### src/rtl/multi_zone_stove.sv
// Multi-zone stove controller: per-zone power levels, residual-heat timers and a child lock,
// decoded onto one active-low 7-segment digit per zone.
module multi_zone_stove #(
   parameter int ZONES       = 4,
   parameter int MAX_LEVEL   = 9,
   parameter int CLK_HZ      = 50_000_000,
   parameter int LOCK_SHOW_S = 2,
   parameter int HOT_S       = 10
) (
   input  logic               clk,
   input  logic               async_reset,
   input  logic               power_toggle,
   input  logic [ZONES-1:0]   zone_toggle,
   input  logic               level_inc,
   input  logic               level_dec,
   input  logic               lock_hold,
   output logic [8*ZONES-1:0] seg_out,
   output logic [ZONES-1:0]   hot_flags,
   output logic               locked
);

   localparam int HOT_W    = $clog2(HOT_S + 1);
   localparam int PRE_W    = (CLK_HZ > 1) ? $clog2(CLK_HZ) : 1;
   localparam int SHOW_CYC = LOCK_SHOW_S * CLK_HZ;
   localparam int SHOW_W   = (SHOW_CYC > 1) ? $clog2(SHOW_CYC) : 1;

   localparam logic [6:0] GLYPH_H     = 7'h09;
   localparam logic [6:0] GLYPH_BLANK = 7'h7F;
   localparam logic [7:0] BYTE_LOCK   = 8'hC7;
   localparam logic [7:0] BYTE_OFF    = 8'hFF;
   localparam logic [7:0] BYTE_HOT    = 8'h89;

   typedef enum logic [2:0] {
      S_OFF,
      S_ON,
      S_LOCK_ARM,
      S_LOCK_SHOW,
      S_UNLOCK_ARM
   } state_t;

   state_t                state, state_nx;
   logic [ZONES-1:0]      sel, sel_nx;
   logic [3:0]            level    [ZONES];
   logic [3:0]            level_nx [ZONES];
   logic [ZONES-1:0]      hot, hot_nx;
   logic [HOT_W-1:0]      hot_sec    [ZONES];
   logic [HOT_W-1:0]      hot_sec_nx [ZONES];
   logic                  locked_nx;
   logic [PRE_W-1:0]      pre_cnt, pre_cnt_nx;
   logic [SHOW_W-1:0]     show_cnt, show_cnt_nx;
   logic                  tick;
   logic                  inc_only, dec_only;
   logic                  lvl_any;
   logic [ZONES-1:0]      hot_set, hot_clr;

   function automatic logic [6:0] digit_glyph(input logic [3:0] v);
      case (v)
         4'd0:    digit_glyph = 7'h40;
         4'd1:    digit_glyph = 7'h79;
         4'd2:    digit_glyph = 7'h24;
         4'd3:    digit_glyph = 7'h30;
         4'd4:    digit_glyph = 7'h19;
         4'd5:    digit_glyph = 7'h12;
         4'd6:    digit_glyph = 7'h02;
         4'd7:    digit_glyph = 7'h78;
         4'd8:    digit_glyph = 7'h00;
         4'd9:    digit_glyph = 7'h10;
         default: digit_glyph = GLYPH_BLANK;
      endcase
   endfunction

   function automatic logic [3:0] sat_inc(input logic [3:0] v);
      sat_inc = (v < 4'(MAX_LEVEL)) ? v + 4'd1 : v;
   endfunction

   function automatic logic [3:0] sat_dec(input logic [3:0] v);
      sat_dec = (v != 4'd0) ? v - 4'd1 : v;
   endfunction

   assign tick       = (pre_cnt == PRE_W'(CLK_HZ - 1));
   assign pre_cnt_nx = tick ? '0 : pre_cnt + PRE_W'(1);
   assign inc_only   = level_inc & ~level_dec;
   assign dec_only   = level_dec & ~level_inc;
   assign hot_flags  = hot;

   always_ff @(posedge clk or negedge async_reset) begin
      if (!async_reset) begin
         state    <= S_OFF;
         sel      <= '0;
         level    <= '{default: '0};
         hot      <= '0;
         hot_sec  <= '{default: '0};
         locked   <= 1'b0;
         pre_cnt  <= '0;
         show_cnt <= '0;
      end else begin
         state    <= state_nx;
         sel      <= sel_nx;
         level    <= level_nx;
         hot      <= hot_nx;
         hot_sec  <= hot_sec_nx;
         locked   <= locked_nx;
         pre_cnt  <= pre_cnt_nx;
         show_cnt <= show_cnt_nx;
      end
   end

   // Next state: only the highest-priority input present in a cycle takes effect.
   always_comb begin
      state_nx    = state;
      sel_nx      = sel;
      level_nx    = level;
      locked_nx   = locked;
      show_cnt_nx = show_cnt;
      hot_set     = '0;
      hot_clr     = '0;
      lvl_any     = 1'b0;
      for (int i = 0; i < ZONES; i++) lvl_any = lvl_any | (level[i] != 4'd0);

      case (state)
         S_OFF: begin
            if (power_toggle) begin
               state_nx = S_ON;
               sel_nx   = '0;
            end
         end
         S_ON: begin
            if (power_toggle) begin
               state_nx = S_OFF;
               sel_nx   = '0;
               for (int i = 0; i < ZONES; i++) begin
                  hot_set[i]  = (level[i] != 4'd0);
                  level_nx[i] = 4'd0;
               end
            end else if (lock_hold) begin
               if (locked)                      state_nx = S_UNLOCK_ARM;
               else if (sel == '0 && !lvl_any)  state_nx = S_LOCK_ARM;
            end else if (zone_toggle != '0) begin
               sel_nx = sel ^ zone_toggle;
            end else if (!locked) begin
               for (int i = 0; i < ZONES; i++) begin
                  if (sel[i] && inc_only && level[i] < 4'(MAX_LEVEL)) begin
                     level_nx[i] = sat_inc(level[i]);
                     hot_clr[i]  = 1'b1;
                  end else if (sel[i] && dec_only && level[i] != 4'd0) begin
                     level_nx[i] = sat_dec(level[i]);
                     hot_set[i]  = (level[i] == 4'd1);
                  end
               end
            end
         end
         S_LOCK_ARM: begin
            if (power_toggle || (!lock_hold && (zone_toggle != '0 || dec_only))) begin
               state_nx = S_ON;
            end else if (!lock_hold && inc_only) begin
               locked_nx   = 1'b1;
               show_cnt_nx = '0;
               state_nx    = S_LOCK_SHOW;
            end
         end
         S_LOCK_SHOW: begin
            if (show_cnt == SHOW_W'(SHOW_CYC - 1)) state_nx = S_OFF;
            else                                  show_cnt_nx = show_cnt + SHOW_W'(1);
         end
         S_UNLOCK_ARM: begin
            if (power_toggle) begin
               state_nx = S_ON;
            end else if (!lock_hold && zone_toggle == '0) begin
               if (dec_only) begin
                  locked_nx = 1'b0;
                  state_nx  = S_ON;
               end else if (inc_only) begin
                  state_nx = S_ON;
               end
            end
         end
         default: state_nx = S_OFF;
      endcase
   end

   // Residual-heat timers run in every state; a fresh power-down restarts the hold.
   always_comb begin
      hot_nx     = hot;
      hot_sec_nx = hot_sec;
      for (int i = 0; i < ZONES; i++) begin
         if (hot_set[i]) begin
            hot_nx[i]     = 1'b1;
            hot_sec_nx[i] = HOT_W'(HOT_S);
         end else if (hot_clr[i]) begin
            hot_nx[i]     = 1'b0;
            hot_sec_nx[i] = '0;
         end else if (tick && hot[i]) begin
            if (hot_sec[i] <= HOT_W'(1)) begin
               hot_nx[i]     = 1'b0;
               hot_sec_nx[i] = '0;
            end else begin
               hot_sec_nx[i] = hot_sec[i] - HOT_W'(1);
            end
         end
      end
   end

   always_comb begin
      seg_out = '1;
      for (int i = 0; i < ZONES; i++) begin
         case (state)
            S_OFF:                    seg_out[8*i +: 8] = hot[i] ? BYTE_HOT : BYTE_OFF;
            S_LOCK_SHOW, S_UNLOCK_ARM: seg_out[8*i +: 8] = BYTE_LOCK;
            default: begin
               if (locked)
                  seg_out[8*i +: 8] = BYTE_LOCK;
               else if (level[i] == 4'd0 && hot[i])
                  seg_out[8*i +: 8] = {~sel[i], GLYPH_H};
               else
                  seg_out[8*i +: 8] = {~sel[i], digit_glyph(level[i])};
            end
         endcase
      end
   end

endmodule
### config.mk
export PLATFORM = ihp-sg13g2
export DESIGN_NAME = multi_zone_stove
export DESIGN_NICKNAME = d
export VERILOG_FILES = /design/src/rtl/multi_zone_stove.sv
export SDC_FILE = /design/constraint.sdc
export NUM_CORES = 1
export LEC_CHECK = 0
export BUFFER_PORTS_ARGS = -buffer_cell sg13g2_buf_1
export CORE_MARGIN = 24
export CORE_UTILIZATION = 65
export DETAILED_ROUTE_END_ITERATION = 8
export GPL_TIMING_DRIVEN = 0
export HOLD_SLACK_MARGIN = 0.06
export PLACE_DENSITY = 0.87
export SLEW_MARGIN = 20
export SYNTH_ARGS = -nofsm -noshare
export SYNTH_HDL_FRONTEND = slang
export SYNTH_SLANG_ARGS = --single-unit
### constraint.sdc
create_clock -name clk -period 2.2 [get_ports clk]
set_input_delay 0.55 -clock clk [delete_from_list [all_inputs] [get_ports clk]]
set_output_delay 0.55 -clock clk [all_outputs]
set_load 0.02 [all_outputs]
### ihp-sg13g2_excerpts/config.mk
# Excerpt of ihp-sg13g2/config.mk
# A value set with ?= is a default, which the design's own settings replace.
export DONT_USE_CELLS += \
sg13g2_lgcp_1 \
sg13g2_sighold \
sg13g2_slgcp_1 \
sg13g2_dfrbp_2
export IO_PLACER_V ?= Metal2
export IO_PLACER_H ?= Metal3
export MIN_ROUTING_LAYER    ?= Metal2
export MAX_ROUTING_LAYER    ?= Metal5
### ihp-sg13g2_excerpts/tech.lef
# Excerpt of ihp-sg13g2/lef/sg13g2_tech.lef
LAYER Metal2
  TYPE ROUTING ;
  DIRECTION VERTICAL ;
  PITCH 0.48 ;
  WIDTH 0.20 ;
END Metal2
LAYER Metal3
  TYPE ROUTING ;
  DIRECTION HORIZONTAL ;
  PITCH 0.42 ;
  WIDTH 0.20 ;
END Metal3
LAYER Metal4
  TYPE ROUTING ;
  DIRECTION VERTICAL ;
  PITCH 0.48 ;
  WIDTH 0.20 ;
END Metal4
LAYER Metal5
  TYPE ROUTING ;
  DIRECTION HORIZONTAL ;
  PITCH 0.42 ;
  WIDTH 0.20 ;
END Metal5
# Excerpt of ihp-sg13g2/lef/sg13g2_stdcell.lef
SITE CoreSite
  CLASS CORE ;
  SIZE 0.48 BY 3.78 ;
END CoreSite
### ihp-sg13g2_excerpts/setRC.tcl
# Excerpt of ihp-sg13g2/setRC.tcl
# Resistance in kohm and capacitance in pF, per um of wire. Final timing uses extracted values instead.
set_layer_rc -layer Metal2 -resistance 2.53519E-03 -capacitance 1.69121E-04
set_layer_rc -layer Metal3 -resistance 1.54329E-03 -capacitance 1.82832E-04
set_layer_rc -layer Metal4 -resistance 6.31424E-04 -capacitance 1.66454E-04
set_layer_rc -layer Metal5 -resistance 6.84051E-04 -capacitance 8.57431E-05
set_wire_rc -signal -resistance 2.07259E-03 -capacitance 1.73072E-04
set_wire_rc -clock -resistance 2.48603E-03 -capacitance 1.44812E-04
### ihp-sg13g2_excerpts/cells.lib
/* An excerpt, not the whole library; the values are those that the flow read. Cells: for some kinds
   of gate, the type with the most instances after synthesis of the first run. Some cells of the
   worst setup path after layout of the first run are included. Some of that path's arcs have their
   delay table, in full. Other cells, attributes and tables are omitted. */
/* ihp-sg13g2/lib/sg13g2_stdcell_typ_1p20V_25C.lib */
library (sg13g2_stdcell_typ_1p20V_25C) {
  delay_model : table_lookup;
  capacitive_load_unit (1,pf);
  leakage_power_unit : "1pW";
  time_unit : "1ns";
  voltage_unit : "1V";
  nom_temperature : 25;
  nom_voltage : 1.2;
  operating_conditions (sg13g2_stdcell_typ_1p20V_25C) {
    process : 1;
    temperature : 25;
    voltage : 1.2;
  }
  lu_table_template (TIMING_DELAY_7x7ds1) {
    variable_1 : input_net_transition;
    variable_2 : total_output_net_capacitance;
  }
  cell (sg13g2_buf_4) {
    area : 14.5152;
    pin (X) {
      direction : "output";
      function : "A";
      timing () {
        related_pin : "A";
        timing_sense : positive_unate;
        timing_type : combinational;
        cell_rise (TIMING_DELAY_7x7ds1) {
          index_1 ("0.0186, 0.0966, 0.174, 0.3294, 0.6408, 1.263, 2.5074");
          index_2 ("0.001, 0.0936, 0.156, 0.2592, 0.432, 0.72, 1.2");
          values ( \
            "0.0708627, 0.146472, 0.190494, 0.262318, 0.382614, 0.582578, 0.915767", \
            "0.112562, 0.189354, 0.233147, 0.305124, 0.425221, 0.625319, 0.958699", \
            "0.142069, 0.221334, 0.264958, 0.336668, 0.456993, 0.657009, 0.989728", \
            "0.186016, 0.270647, 0.313167, 0.384914, 0.504516, 0.704125, 1.03711", \
            "0.250398, 0.343617, 0.387176, 0.458528, 0.576566, 0.774763, 1.10751", \
            "0.343592, 0.452729, 0.497676, 0.567669, 0.685707, 0.882699, 1.21466", \
            "0.476174, 0.609273, 0.659483, 0.731131, 0.84833, 1.04444, 1.3752" \
          );
        }
      }
    }
    pin (A) {
      direction : "input";
      capacitance : 0.00370215;
    }
  }
  cell (sg13g2_dfrbpq_1) {
    area : 48.9888;
    cell_leakage_power : 510.516;
    pin (Q) {
      direction : "output";
      function : "IQ";
    }
    pin (CLK) {
      direction : "input";
      capacitance : 0.00276968;
    }
    pin (D) {
      direction : "input";
      capacitance : 0.00141962;
    }
    pin (RESET_B) {
      direction : "input";
      capacitance : 0.00508666;
    }
    ff (IQ,IQN) {
      clear : "RESET_B'";
      clocked_on : "CLK";
      next_state : "D";
    }
  }
  cell (sg13g2_nand2_1) {
    area : 7.2576;
    cell_leakage_power : 81.2456;
    pin (Y) {
      direction : "output";
      function : "!(A*B)";
    }
    pin (A) {
      direction : "input";
      capacitance : 0.00288593;
    }
    pin (B) {
      direction : "input";
      capacitance : 0.00297812;
    }
  }
  cell (sg13g2_nor2_1) {
    area : 7.2576;
    cell_leakage_power : 82.9235;
    pin (Y) {
      direction : "output";
      function : "!(A+B)";
    }
    pin (A) {
      direction : "input";
      capacitance : 0.00304068;
    }
    pin (B) {
      direction : "input";
      capacitance : 0.00291906;
    }
  }
  cell (sg13g2_nor3_1) {
    area : 9.072;
    pin (Y) {
      direction : "output";
      function : "!(A+B+C)";
      timing () {
        related_pin : "A";
        timing_sense : negative_unate;
        timing_type : combinational;
        cell_rise (TIMING_DELAY_7x7ds1) {
          index_1 ("0.0186, 0.0966, 0.174, 0.3294, 0.6408, 1.263, 2.5074");
          index_2 ("0.001, 0.0234, 0.039, 0.0648, 0.108, 0.18, 0.3");
          values ( \
            "0.0767666, 0.275602, 0.412142, 0.637529, 1.01487, 1.64369, 2.69153", \
            "0.10234, 0.302984, 0.439952, 0.666129, 1.04405, 1.67329, 2.72087", \
            "0.117871, 0.324683, 0.461865, 0.68812, 1.06613, 1.6956, 2.74491", \
            "0.138629, 0.36402, 0.503558, 0.730314, 1.10864, 1.73853, 2.78774", \
            "0.162883, 0.429912, 0.579687, 0.813857, 1.19485, 1.82446, 2.87327", \
            "0.189889, 0.530382, 0.701577, 0.958264, 1.3575, 1.99605, 3.04455", \
            "0.23146, 0.67351, 0.885641, 1.18532, 1.63072, 2.31122, 3.38852" \
          );
        }
      }
    }
    pin (A) {
      direction : "input";
      capacitance : 0.00301098;
    }
    pin (B) {
      direction : "input";
      capacitance : 0.00302226;
    }
    pin (C) {
      direction : "input";
      capacitance : 0.00289876;
    }
  }
  cell (sg13g2_o21ai_1) {
    area : 9.072;
    cell_leakage_power : 126.64;
    pin (Y) {
      direction : "output";
      function : "!((A1+A2)*B1)";
    }
    pin (A1) {
      direction : "input";
      capacitance : 0.00337155;
    }
    pin (A2) {
      direction : "input";
      capacitance : 0.0033406;
    }
    pin (B1) {
      direction : "input";
      capacitance : 0.00320963;
    }
  }
  cell (sg13g2_or3_2) {
    area : 14.5152;
    pin (X) {
      direction : "output";
      function : "(A+B+C)";
      timing () {
        related_pin : "C";
        timing_sense : positive_unate;
        timing_type : combinational;
        cell_fall (TIMING_DELAY_7x7ds1) {
          index_1 ("0.0186, 0.0966, 0.174, 0.3294, 0.6408, 1.263, 2.5074");
          index_2 ("0.001, 0.0468, 0.078, 0.1296, 0.216, 0.36, 0.6");
          values ( \
            "0.14715, 0.238257, 0.279294, 0.340483, 0.438591, 0.598889, 0.86539", \
            "0.176926, 0.267841, 0.309214, 0.370601, 0.46869, 0.629068, 0.895195", \
            "0.204113, 0.29589, 0.336976, 0.398735, 0.496968, 0.657509, 0.925375", \
            "0.248011, 0.342316, 0.383738, 0.445965, 0.544819, 0.705832, 0.972236", \
            "0.312144, 0.412089, 0.45431, 0.516736, 0.615186, 0.776284, 1.04263", \
            "0.394661, 0.50913, 0.552469, 0.617019, 0.712587, 0.872706, 1.13856", \
            "0.506949, 0.639821, 0.688314, 0.752884, 0.856087, 1.0158, 1.28081" \
          );
        }
      }
    }
    pin (A) {
      direction : "input";
      capacitance : 0.00258569;
    }
    pin (B) {
      direction : "input";
      capacitance : 0.00252154;
    }
    pin (C) {
      direction : "input";
      capacitance : 0.00239671;
    }
  }
}
Use of the excerpt's cells after synthesis of the first run
{"cell_type": "dfrbpq_1", "count": 97, "area_um2": 4751.9}
{"cell_type": "nand2_1", "count": 89, "area_um2": 645.9}
{"cell_type": "o21ai_1", "count": 84, "area_um2": 762.0}
{"cell_type": "nor2_1", "count": 76, "area_um2": 551.6}
{"cell_type": "nor3_1", "count": 34, "area_um2": 308.4}
{"cell_type": "buf_4", "count": 6, "area_um2": 87.1}
{"cell_type": "other types (30)", "count": 414, "area_um2": 4500.8}
{"cell_type": "total", "count": 800, "area_um2": 11607.8}

Cell delays on the worst setup path of the routed design of the first run
Loads are pin plus wire capacitance. Wire resistance can move a delay away from a plain table lookup.
{"block": "layout_launch", "path_type": "register to output", "launch_clk_at_ns": 0.3252}
{"cell_type": "dfrbpq_1", "arc": "CLK -> Q", "edge_in_out": "rise -> rise", "wire_delay_in_ns": 0.0000, "input_transition_ns": 0.0352, "output_load_pF": 0.0136, "arc_delay_ns": 0.2010, "t_out_ns": 0.5262}
{"cell_type": "buf_8", "arc": "A -> X", "edge_in_out": "rise -> rise", "wire_delay_in_ns": 0.0001, "input_transition_ns": 0.0639, "output_load_pF": 0.0118, "arc_delay_ns": 0.0821, "t_out_ns": 0.6084}
{"cell_type": "buf_4", "arc": "A -> X", "edge_in_out": "rise -> rise", "wire_delay_in_ns": 0.0001, "input_transition_ns": 0.0216, "output_load_pF": 0.0417, "arc_delay_ns": 0.1055, "t_out_ns": 0.7140}
{"cell_type": "nand2b_2", "arc": "A_N -> Y", "edge_in_out": "rise -> rise", "wire_delay_in_ns": 0.0002, "input_transition_ns": 0.0563, "output_load_pF": 0.0178, "arc_delay_ns": 0.1120, "t_out_ns": 0.8262}
{"cell_type": "nor2_2", "arc": "A -> Y", "edge_in_out": "rise -> fall", "wire_delay_in_ns": 0.0002, "input_transition_ns": 0.0551, "output_load_pF": 0.0227, "arc_delay_ns": 0.0688, "t_out_ns": 0.8952}
{"cell_type": "or3_2", "arc": "C -> X", "edge_in_out": "fall -> fall", "wire_delay_in_ns": 0.0003, "input_transition_ns": 0.0607, "output_load_pF": 0.0328, "arc_delay_ns": 0.2260, "t_out_ns": 1.1215}
{"cell_type": "buf_8", "arc": "A -> X", "edge_in_out": "fall -> fall", "wire_delay_in_ns": 0.0006, "input_transition_ns": 0.0891, "output_load_pF": 0.0569, "arc_delay_ns": 0.1159, "t_out_ns": 1.2380}
{"cell_type": "nor3_1", "arc": "A -> Y", "edge_in_out": "fall -> rise", "wire_delay_in_ns": 0.0024, "input_transition_ns": 0.0377, "output_load_pF": 0.0038, "arc_delay_ns": 0.1083, "t_out_ns": 1.3487}
{"cell_type": "a22oi_1", "arc": "B1 -> Y", "edge_in_out": "rise -> fall", "wire_delay_in_ns": 0.0000, "input_transition_ns": 0.0926, "output_load_pF": 0.0046, "arc_delay_ns": 0.0803, "t_out_ns": 1.4291}
{"cell_type": "buf_2", "arc": "A -> X", "edge_in_out": "fall -> fall", "wire_delay_in_ns": 0.0000, "input_transition_ns": 0.0723, "output_load_pF": 0.0257, "arc_delay_ns": 0.1192, "t_out_ns": 1.5484}
{"block": "layout_capture", "arrival_ns": 1.5490, "t_required_ns": 1.6500, "path_slack_ns": 0.1010}

==> results of run 1 <==
[cells by family after synthesis]
family,Yosys count
compound gates,161
xor+xnor,57
buf+inv,87
flops,97
mux,10
simple gates,388
[placed cells by master, fill, tap and decap left out, types with 2 or more instances in the layout]
| master | Yosys | routed |
|---|---|---|
| nor3_2 | 3 | 5 |
| nand2_1 | 89 | 88 |
| nand4_1 | 23 | 23 |
| mux2_1 | 10 | 10 |
| and2_1 | 13 | 13 |
| nand2_2 | 3 | 4 |
| a221oi_1 | 7 | 7 |
| nand3_1 | 34 | 34 |
| nor3_1 | 34 | 32 |
| buf_1 | 41 | 121 |
| or4_1 | 5 | 5 |
| nor4_1 | 11 | 11 |
| nand2b_1 | 27 | 26 |
| dfrbpq_1 | 97 | 97 |
| buf_8 | 4 | 22 |
| nor2_2 | 1 | 2 |
| or2_1 | 10 | 10 |
| a21oi_1 | 39 | 39 |
| buf_4 | 6 | 11 |
| nand3b_1 | 15 | 15 |
| o21ai_1 | 84 | 84 |
| a22oi_1 | 20 | 20 |
| and3_1 | 8 | 8 |
| nor2b_1 | 12 | 12 |
| a21oi_2 | 5 | 5 |
| inv_2 | 1 | 2 |
| xor2_1 | 33 | 33 |
| nor2_1 | 76 | 75 |
| xnor2_1 | 24 | 24 |
| buf_2 | 9 | 21 |
| nor4_2 | 4 | 4 |
| a21o_1 | 6 | 6 |
| and4_1 | 5 | 5 |
| inv_1 | 26 | 40 |
| or3_1 | 14 | 13 |
[what timing repair did]
item	in CTS	in global routing
hold endpoints to repair	0	0
endpoints found under the setup margin	32	27
resized for setup	14	19
setup buffers	4	0
pin swaps	3	0
[worst reg2reg max path, stage delays in order (launching register included)]
cell      delay, ns
dfrbpq_1       0.22
nand3_1        0.16
or4_1          0.27
nor4_2         0.26
buf_8          0.14
buf_1          0.17
buf_1          0.15
buf_1          0.18
nor2_1         0.07
[routing by layer]
| layer | track usage, % | part of all wire, % | vias to the layer above |
|---|---|---|---|
| Metal2 | 26.4 | 51 | 2910 |
| Metal1 | - | - | 3095 |
| Metal5 | 0 | 0.27 | - |
| Metal3 | 14.7 | 42 | 332 |
| Metal4 | 0.202 | 6.6 | 8 |
[worst paths after layout]
| check | cells after the start | end | slack, ns |
|---|---|---|---|
| worst max-delay path | 9 | seg_out[6] | 0.10 |
| worst min-delay path | 1 | pre_cnt[3]$_DFF_PN0_ | 0.29 |
| worst max register to register | 8 | pre_cnt[14]$_DFF_PN0_ | 0.46 |
| worst min register to register | 1 | pre_cnt[3]$_DFF_PN0_ | 0.29 |
| max in group asynchronous | 5 | pre_cnt[25]$_DFF_PN0_ | 0.88 |
| min in group asynchronous | 3 | show_cnt[2]$_DFFE_PN0P_ | 0.71 |
[flip-flops by register name (all words and copies together) (netlist names)]
signal     count
show_cnt      27
pre_cnt       26
state          3
hot_flags      4
hot_sec       16
sel            4
locked         1
level         16
[power by group through the flow]
stage	clock (mW)	sequential [mW]	combinational (mW)
3_3_place_gp	0	2.92	2.35
6_report	1.02	2.90	2.71
4_1_cts	1.04	2.90	2.63
2_1_floorplan	0	2.89	1.75
3_5_place_dp	0	2.92	2.55
5_1_grt	1.10	2.93	2.98
[final cells by class]
| class | count | area, µm² | area share, % |
|---|---|---|---|
| multi-input cells | 616 | 6180 | 47.8 |
| flip-flops and latches | 97 | 4750 | 36.8 |
| repair buffers | 99 | 798 | 6.19 |
| plain buffers | 59 | 557 | 4.32 |
| clock buffers | 17 | 392 | 3.04 |
| inverters | 27 | 151 | 1.17 |
| clock inverters | 15 | 81.6 | 0.633 |
[synthesized netlist by cell type (all sizes together) (20+ instances only)]
master and n:
dfrbpq 97, nand2 92, o21ai 84, nor2 77
buf 60, a21oi 44, nor3 37, nand3 34
xor2 33, inv 27, nand2b 27, xnor2 24
nand4 23, a22oi 20
[per-stage QoR]
step | total power [mW] | cell area [µm²] | util (%) | cells
after floorplan | 4.64 | 11600 | - | 800
after global placement | 5.27 | 11900 | 69.5 | 843
after detailed placement | 5.47 | 12300 | 71.7 | 895
after CTS | 6.56 | 12800 | 74.9 | 931
after global routing | 7.02 | 12900 | 75.3 | 930
final | 6.64 | 12900 | 75.3 | 930
==> results_dict.tcl, run 1 <==
set metrics [dict create \
    pre_cts_ws_ns -0.186 \
    drc 0 \
    dr_wl_metal4_um 1610 \
    fin_hold_ws_ns 0.287 \
    p_leak_nw 344 \
    relSlewSlack_pct 83.5 \
    fillers 761 \
    yosysSeqAreaShare_pct 40.9 \
    swShare_pct 34.7 \
    clk_pin_slew_worst_paths_ns 0.04 \
    violations "max-fanout violations" \
    synth_top_area_share_pct 40.9 \
    critPathBufInv 4 \
    finClkSkew_ns 0.00506 \
    cpLargestDelayFamily "simple AND/OR/NAND/NOR gates" \
    p_seq_share_pct 43.7 \
    vias 6345 \
    avgSynthCellArea_um2 14.5 \
    grt_usage_pct 10.0 \
    cts.sinks 97 \
    path_cells "buf_8, buf_4, nand2b_2, nor2_2, or3_2, buf_8, nor3_1, a22oi_1, buf_2" \
    yosysWarnings 1 \
    tritoncts "done" \
    synth_compound_area_share_pct 13.6 \
    grt_pass1_vias 6173 \
    core_area_um2 17100 \
    final_antenna_net_count 0 \
    synthMuxAreaShare_pct 1.56 \
    slowest_delay_ns 0.23 \
    clk_path_buf_depth 2 \
    first_iter_violations 516 \
    worstPathRequired_ns 1.65 \
    setup.worst_path.end_class "output port" \
    initial_core_util_pct 67.7 \
    period_minus_slack_ns 2.10 \
    finalMaxSlewViolations 0 \
    io_buffers 43 \
    outcome "complete, but fails checks" \
    p_per_area_nw_per_um2 514 \
    cell_internal_pwr_mw 4.33 \
    syn2layout_area_growth_pct 11.2 \
    reg2reg_from "pre_cnt[19]$_DFF_PN0_" \
    nWellTaps 0 \
    antenna_found_initial 0 \
    synthFlopType "dfrbpq_1" \
    cts_max_level 4 \
    fmax_mhz 476 \
    slowest_stage "or3_2" \
    die_h_um 182 \
    ys_types 36 \
    setup.worst_path.start_class "flop" \
    nets 927 \
    crit_start "state[2]$_DFFE_PN0P_" \
    hp-class "flop to flop" \
    syn_inst 800 \
    vias_per_cell 6.82 \
    netlist_area_um2 11600 \
    min_from "pre_cnt[3]$_DFF_PN0_" \
    synth_area_leaders "dfrbpq_1 (41%), o21ai_1 (6.6%), nand2_1 (5.6%), nor2_1 (4.8%), xor2_1 (4.1%)" \
    num_antenna_cells 0 \
    gr-total-overflow 0 \
    die_area_um2 33000 \
    wl_metal2_um 12500 \
    synthXorXnorAreaFrac_pct 7.13 \
    setup_viol 0 \
    grt_pass1_wl_um 39700 \
    yosys.area_share.simple_pct 30.6 \
    firstDrtPassIters 5 \
    io_pins 47 \
    finalSetupTns_ns 0 \
    grt_max_degree 17 \
    synth_nets 810 \
    fp.dieW_um 182 \
    fin_ws_ns 0.101 \
    place_congestion 0.511 \
    synth_area_leader_cell "dfrbpq_1" \
    wl_um 24300 \
    path_max_fanout 8 \
    insertion_delay_ns 0.33 \
    metal3WireLength_um 10200 \
    power.share.clock_pct 15.4 \
    tightest_slew_ns 0.413 \
    root_buffer "buf_4" \
    holdBufCountCts 0 \
    cpMostUsedCell "buf_8" \
    yosys_register_bits 97 \
    synth_comb_area_leader "simple AND/OR/NAND/NOR gates" \
    arrival_ns 1.55 \
    rows 34 \
    maxCapViolations 0 \
    hold_viol 0 \
    wl_per_cell_um 26.2 \
    critical_path_class "flop to output port" \
    drv_fanout 1 \
    combPwrFrac_pct 40.9 \
    fin_crit_sh_pct 95.4 \
    dpl.hpwl_um 18600 \
    drive_gt1_share_pct 8.49 \
    vdd_drop_max_mv 6.65 \
    power.net_switching_mw 2.30 \
    cts_made_buffers 17 \
]
Note: power is estimated with default switching activity, not from simulation.
==> inputs of run 2 (changes only) <==
--- a/config.mk
+++ b/config.mk
@@ -5,7 +5,7 @@
 export SDC_FILE = /design/constraint.sdc
 export NUM_CORES = 1
 export LEC_CHECK = 0
-export BUFFER_PORTS_ARGS = -buffer_cell sg13g2_buf_1
+export BUFFER_PORTS_ARGS = -buffer_cell sg13g2_buf_4
 export CORE_MARGIN = 24
 export CORE_UTILIZATION = 65
 export DETAILED_ROUTE_END_ITERATION = 8
==> run 2 against run 1 <==
  * The flow still finishes with violations (max-fanout violations)
  * Final area is 2.5% higher
  * Register-to-register slack worse by 0.05 ns
  * Final cell count is 0.11% higher
  * Core utilization is 1.9 points higher
  * Combinational power is 11% higher
  * Flip-flop and latch count stayed put
  * Die area stayed put
  * Non-clock buffer count is 1 higher
  * Sequential power hardly changed
==> results_dict.tcl, run 2 (synthesis gave the netlist of run 1 again) <==
set metrics [dict create \
    outcome "complete, but fails checks" \
    violations "max-fanout violations" \
    grt_pass1_wl_um 38700 \
    critPathBufInv 5 \
    tightest_slew_ns 0.489 \
    wl_um 23900 \
    maxCapViolations 0 \
    drc 0 \
    dr_wl_metal4_um 1680 \
    tritoncts "done" \
    die_h_um 182 \
    finalMaxSlewViolations 0 \
    post_dp_cell_area_um2 12600 \
    vdd_drop_max_mv 7.98 \
    p_leak_nw 338 \
    cts_max_level 4 \
    pre_cts_ws_ns -0.146 \
    antenna_found_initial 0 \
    rr_worst_depth 8 \
    num_antenna_cells 0 \
    slowest_stage "dfrbpq_2" \
    layout_common_cells "dfrbpq_1 (96), nand2_1 (89), buf_1 (87), o21ai_1 (84), nor2_1 (75)" \
    crit_path_end "seg_out[19]" \
    path_cells "buf_8, buf_4, nand2b_2, nor2_2, nor3_2, buf_2, buf_4, nand2_1, o21ai_1, buf_4" \
    io_buffers 43 \
    setup_viol 0 \
    first_iter_violations 691 \
    wl_metal2_um 11900 \
    fin_ws_ns 0.0714 \
    rows 34 \
    cts_made_buffers 17 \
    holdBufCountCts 0 \
    slowest_delay_ns 0.20 \
    cpLargestDelayFamily "buffers and inverters" \
    worstPathRequired_ns 1.65 \
    hp-class "flop to flop" \
    regMostFlops "show_cnt" \
    top_layer "Metal5" \
    clk_path_buf_depth 2 \
    critical_path_class "flop to output port" \
    dpl.hpwl_um 18600 \
    initial_core_util_pct 67.7 \
    reg2reg_from "pre_cnt[19]$_DFF_PN0_" \
    syn2layout_area_growth_pct 14.0 \
    core_area_um2 17100 \
    nWellTaps 0 \
    vias_per_cell 6.78 \
    fmax_mhz 470 \
    hold_viol 0 \
    insertion_delay_ns 0.35 \
    root_buffer "buf_4" \
    vias 6310 \
    setup.worst_path.start_class "flop" \
    finClkSkew_ns 0.0109 \
    cp_num_cells 10 \
    clk_pin_slew_worst_paths_ns 0.04 \
    reg.largest.list "show_cnt (27), pre_cnt (26)" \
    setup.worst_path.end_class "output port" \
    reg2reg_slack_ns 0.41 \
    grt_max_degree 17 \
    arrival_ns 1.58 \
    relSlewSlack_pct 80.5 \
    p_per_area_nw_per_um2 525 \
    fin_crit_sh_pct 96.8 \
    grt_pass1_vias 6039 \
    crit_start "state[2]$_DFFE_PN0P_" \
    wl_per_cell_um 25.6 \
    drive_gt1_share_pct 12.0 \
    firstDrtPassIters 5 \
    path_max_fanout 8 \
    gr-total-overflow 0 \
    cts.sinks 97 \
    cpMostUsedCell "buf_4" \
    fp.dieW_um 182 \
    reg2reg_to "hot_sec[7]$_DFFE_PN0P_" \
    largest_register_ffs 27 \
    layout_commonest_cell "dfrbpq_1" \
    io_pins 47 \
    period_minus_slack_ns 2.13 \
    fin_area_um2 13200 \
    metal3WireLength_um 10200 \
    drv_fanout 1 \
    final_antenna_net_count 0 \
    die_area_um2 33000 \
    place_congestion 0.513 \
    nets 928 \
    grt_usage_pct 9.81 \
]
run 2: cell types whose count changed in the layout (fill, tap and decap cells not counted), sizes merged:
| cell | change |
|---|---|
| buf | +1 |
run 2: what timing repair did:
item / CTS / global route
gates cloned: 0 / 0
gates resized for setup: 13 / 13
pin swaps: 3 / 3
hold endpoints to repair: 0 / 0
setup buffers: 4 / 0
endpoints found under the setup margin: 32 / 23
run 2: layer usage:
| layer | up-vias | track usage, % |
|---|---|---|
| Metal5 | - | 0 |
| Metal4 | 8 | 0.739 |
| Metal3 | 316 | 14.4 |
| Metal1 | 3103 | - |
| Metal2 | 2883 | 25.4 |
run 2: worst min-delay path by stage:
stage                          from                    to  depth (start not counted)
6_report       pre_cnt[3]$_DFF_PN0_  pre_cnt[3]$_DFF_PN0_                          1
5_1_grt        pre_cnt[3]$_DFF_PN0_  pre_cnt[3]$_DFF_PN0_                          1
4_1_cts        pre_cnt[3]$_DFF_PN0_  pre_cnt[3]$_DFF_PN0_                          1
3_5_place_dp   pre_cnt[3]$_DFF_PN0_  pre_cnt[3]$_DFF_PN0_                          1
3_3_place_gp   pre_cnt[3]$_DFF_PN0_  pre_cnt[3]$_DFF_PN0_                          1
2_1_floorplan  pre_cnt[3]$_DFF_PN0_  pre_cnt[3]$_DFF_PN0_                          1
run 2: through the flow:
stage	cells	hold WS, ns	power [mW]	util [%]	setup TNS (ns)
2_1_floorplan	800	0.259	4.64	-	0
3_3_place_gp	843	0.269	5.56	71.3	0
3_5_place_dp	896	0.276	5.76	73.6	-1.11
4_1_cts	931	0.287	6.87	76.8	0
5_1_grt	931	0.293	7.31	77.1	-0.0262
6_report	931	0.284	6.94	77.1	0
run 2: final cells by class:
class	instances	area, µm²
Clock inverter	15	81.6
Inverter	27	149
Timing Repair Buffer	100	1110
Fill cell	722	3920
Buffer	59	572
Clock buffer	17	392
Multi-Input combinational cell	616	6170
Sequential cell	97	4750
run 2: report_power, final:
group | total, mW | internal, mW | switching (mW)
sequential | 2.90 | 2.75 | 0.153
clock | 1.04 | 0.570 | 0.471
combinational | 3.00 | 1.29 | 1.72
==> inputs of run 3 (changes only) <==
--- a/config.mk
+++ b/config.mk
@@ -6,12 +6,13 @@
 export NUM_CORES = 1
 export LEC_CHECK = 0
 export BUFFER_PORTS_ARGS = -buffer_cell sg13g2_buf_4
+export CORE_ASPECT_RATIO = 0.5
 export CORE_MARGIN = 24
-export CORE_UTILIZATION = 65
+export CORE_UTILIZATION = 55
 export DETAILED_ROUTE_END_ITERATION = 8
 export GPL_TIMING_DRIVEN = 0
 export HOLD_SLACK_MARGIN = 0.06
-export PLACE_DENSITY = 0.87
+export PLACE_DENSITY = 0.78
 export SLEW_MARGIN = 20
 export SYNTH_ARGS = -nofsm -noshare
 export SYNTH_HDL_FRONTEND = slang
==> constraint.sdc (replaced) <==
create_clock -name clk -period 1.9 [get_ports clk]
set_input_delay 0.475 -clock clk [delete_from_list [all_inputs] [get_ports clk]]
set_output_delay 0.475 -clock clk [all_outputs]
set_load 0.02 [all_outputs]
==> run 3 against run 2 <==
  * The flow still finishes with violations (max-fanout violations)
  * Global-route usage shrank 1.4 points
  * Via count shrank 1.6%
  * Core utilization shrank 8.3 points
  * Largest power group unchanged
==> results_dict.tcl, run 3 (synthesis gave the netlist of run 1 again) <==
set metrics [dict create \
    outcome "complete, but fails checks" \
    violations "max-fanout violations" \
    first_iter_violations 607 \
    gr-total-overflow 0 \
    path_max_fanout 8 \
    rows 26 \
    largest_register_ffs 27 \
    worstPathRequired_ns 1.42 \
    layout_common_cells "dfrbpq_1 (92), nand2_1 (85), o21ai_1 (84), buf_1 (76), nor2_1 (75)" \
    dpl.hpwl_um 18000 \
    drive_gt1_share_pct 15.4 \
    cts_max_level 4 \
    critical_path_class "flop to output port" \
    fin_crit_sh_pct 99.1 \
    seq_area_um2 4760 \
    finalSetupTns_ns 0 \
    dpl.cell_count 896 \
    cts.sinks 97 \
    p_per_area_nw_per_um2 647 \
    use_metal4_pct 0.142 \
    slowest_delay_ns 0.18 \
    tritoncts "done" \
    path_cells "buf_2, buf_8, nor2_1, nor3_2, buf_2, buf_8, o21ai_1, o21ai_1, buf_4" \
    top_usage_layer "Metal2" \
    place_congestion 0.482 \
    clk_pin_slew_worst_paths_ns 0.03 \
    p_leak_nw 495 \
    drc 0 \
    io_buffers 43 \
    hp-class "flop to flop" \
    rsz0062_at_grt "true" \
    whs_path_depth 1 \
    syn2layout_area_growth_pct 19.7 \
    arrival_ns 1.41 \
    initial_core_util_pct 57.5 \
    rr_worst_depth 9 \
    root_buffer "buf_8" \
    finalMaxSlewViolations 0 \
    vias_per_cell 6.57 \
    min_from "pre_cnt[5]$_DFF_PN0_" \
    grt_pass1_vias 6000 \
    wl_per_cell_um 25.6 \
    setup.worst_path.end_class "output port" \
    reg2reg_to "pre_cnt[23]$_DFF_PN0_" \
    layout_commonest_cell "dfrbpq_1" \
    wl_um 24200 \
    vdd_drop_max_mv 12.8 \
    setup_viol 0 \
    insertion_delay_ns 0.30 \
    core_area_um2 20200 \
    instances_no_fill 945 \
    final_antenna_net_count 0 \
    antenna_found_initial 0 \
    die_area_um2 38200 \
    nWellTaps 0 \
    hold_end "pre_cnt[5]$_DFF_PN0_" \
    period_minus_slack_ns 1.88 \
    vias 6212 \
    slowest_stage "dfrbpq_1" \
    grt_util_metal2_pct 22.8 \
    use_metal3_pct 12.2 \
    reg2reg_from "pre_cnt[19]$_DFF_PN0_" \
    fp.dieW_um 253 \
    nets 942 \
    reg.largest.list "show_cnt (27), pre_cnt (26)" \
    maxCapViolations 0 \
    holdBufCountCts 0 \
    regMostFlops "show_cnt" \
    die_h_um 151 \
    fillers 948 \
    relSlewSlack_pct 84.3 \
    io_pins 47 \
    fmax_mhz 531 \
    hold_viol 0 \
    reg2reg_slack_ns 0.13 \
    grt_usage_pct 8.42 \
    grt_pass1_wl_um 38300 \
    drv_fanout 1 \
    multi_input_area_um2 6190 \
    tightest_slew_ns 0.394 \
    firstDrtPassIters 5 \
    clk_path_buf_depth 2 \
    finClkSkew_ns 0.0108 \
    setup.worst_path.start_class "flop" \
    grt_max_degree 17 \
    cts_made_buffers 17 \
    num_antenna_cells 0 \
]
## run 3: how the worst max path moves through the flow
| stage | startpoint | end | slack [ns] | depth (start not counted) |
|---|---|---|---|---|
| final | state[0]$_DFFE_PN0P_ | seg_out[12] | 0.02 | 9 |
| after global routing | state[0]$_DFFE_PN0P_ | seg_out[12] | -0.07 | 9 |
| after CTS | state[2]$_DFFE_PN0P_ | seg_out[12] | -0.03 | 10 |
| after detailed placement | state[2]$_DFFE_PN0P_ | seg_out[12] | -0.36 | 10 |
| after global placement | state[0]$_DFFE_PN0P_ | seg_out[14] | -0.13 | 5 |
| after floorplan | zone_toggle[2] | show_cnt[13]$_DFFE_PN0P_ | 0.38 | 7 |
## run 3: layout make-up
class                   count  share of cell area, %
multi-input cells         616                   44.5
flip-flops and latches     97                   34.3
repair buffers            122                   10.7
clock buffers              17                   5.39
plain buffers              51                   3.42
inverters                  27                   1.08
clock inverters            15                  0.587
## run 3: report_power, final
part | total [mW] | switching, mW | internal (mW)
combinational | 3.63 | 1.97 | 1.66
sequential | 3.40 | 0.210 | 3.19
clock | 1.96 | 0.674 | 1.29
total | 8.99 | 2.85 | 6.14
## run 3: timing repair
item | 4_1_cts | 5_1_grt
pin swaps | 5 | 10
resized for setup | 35 | 37
setup buffers | 12 | 15
setup endpoints to repair | 32 | 61
## run 3: worst max-delay path, delay by kind of cell (launching register included)
kind            cells  cell delay (ns)
flops               1             0.18
buf+inv             5             0.56
compound gates      2             0.13
simple gates        2             0.25
## run 3: routing by layer
| layer | routed length (µm) | vias to the layer above |
|---|---|---|
| Metal5 | 4 | - |
| Metal3 | 9650 | 238 |
| Metal1 | - | 3120 |
| Metal2 | 13400 | 2852 |
| Metal4 | 1200 | 2 |
## run 3: metrics by stage
step | worst slack, ns | hold WS, ns | total power, mW | util [%] | cell area, µm²
floorplan | 0.378 | 0.259 | 5.37 | - | 11600
global placement | -0.134 | 0.269 | 6.46 | 60.6 | 12200
detailed placement | -0.361 | 0.278 | 6.65 | 62.5 | 12600
CTS | -0.0327 | 0.282 | 8.78 | 67.7 | 13700
global route | -0.0687 | 0.296 | 9.46 | 68.8 | 13900
finish | 0.0171 | 0.288 | 8.99 | 68.8 | 13900
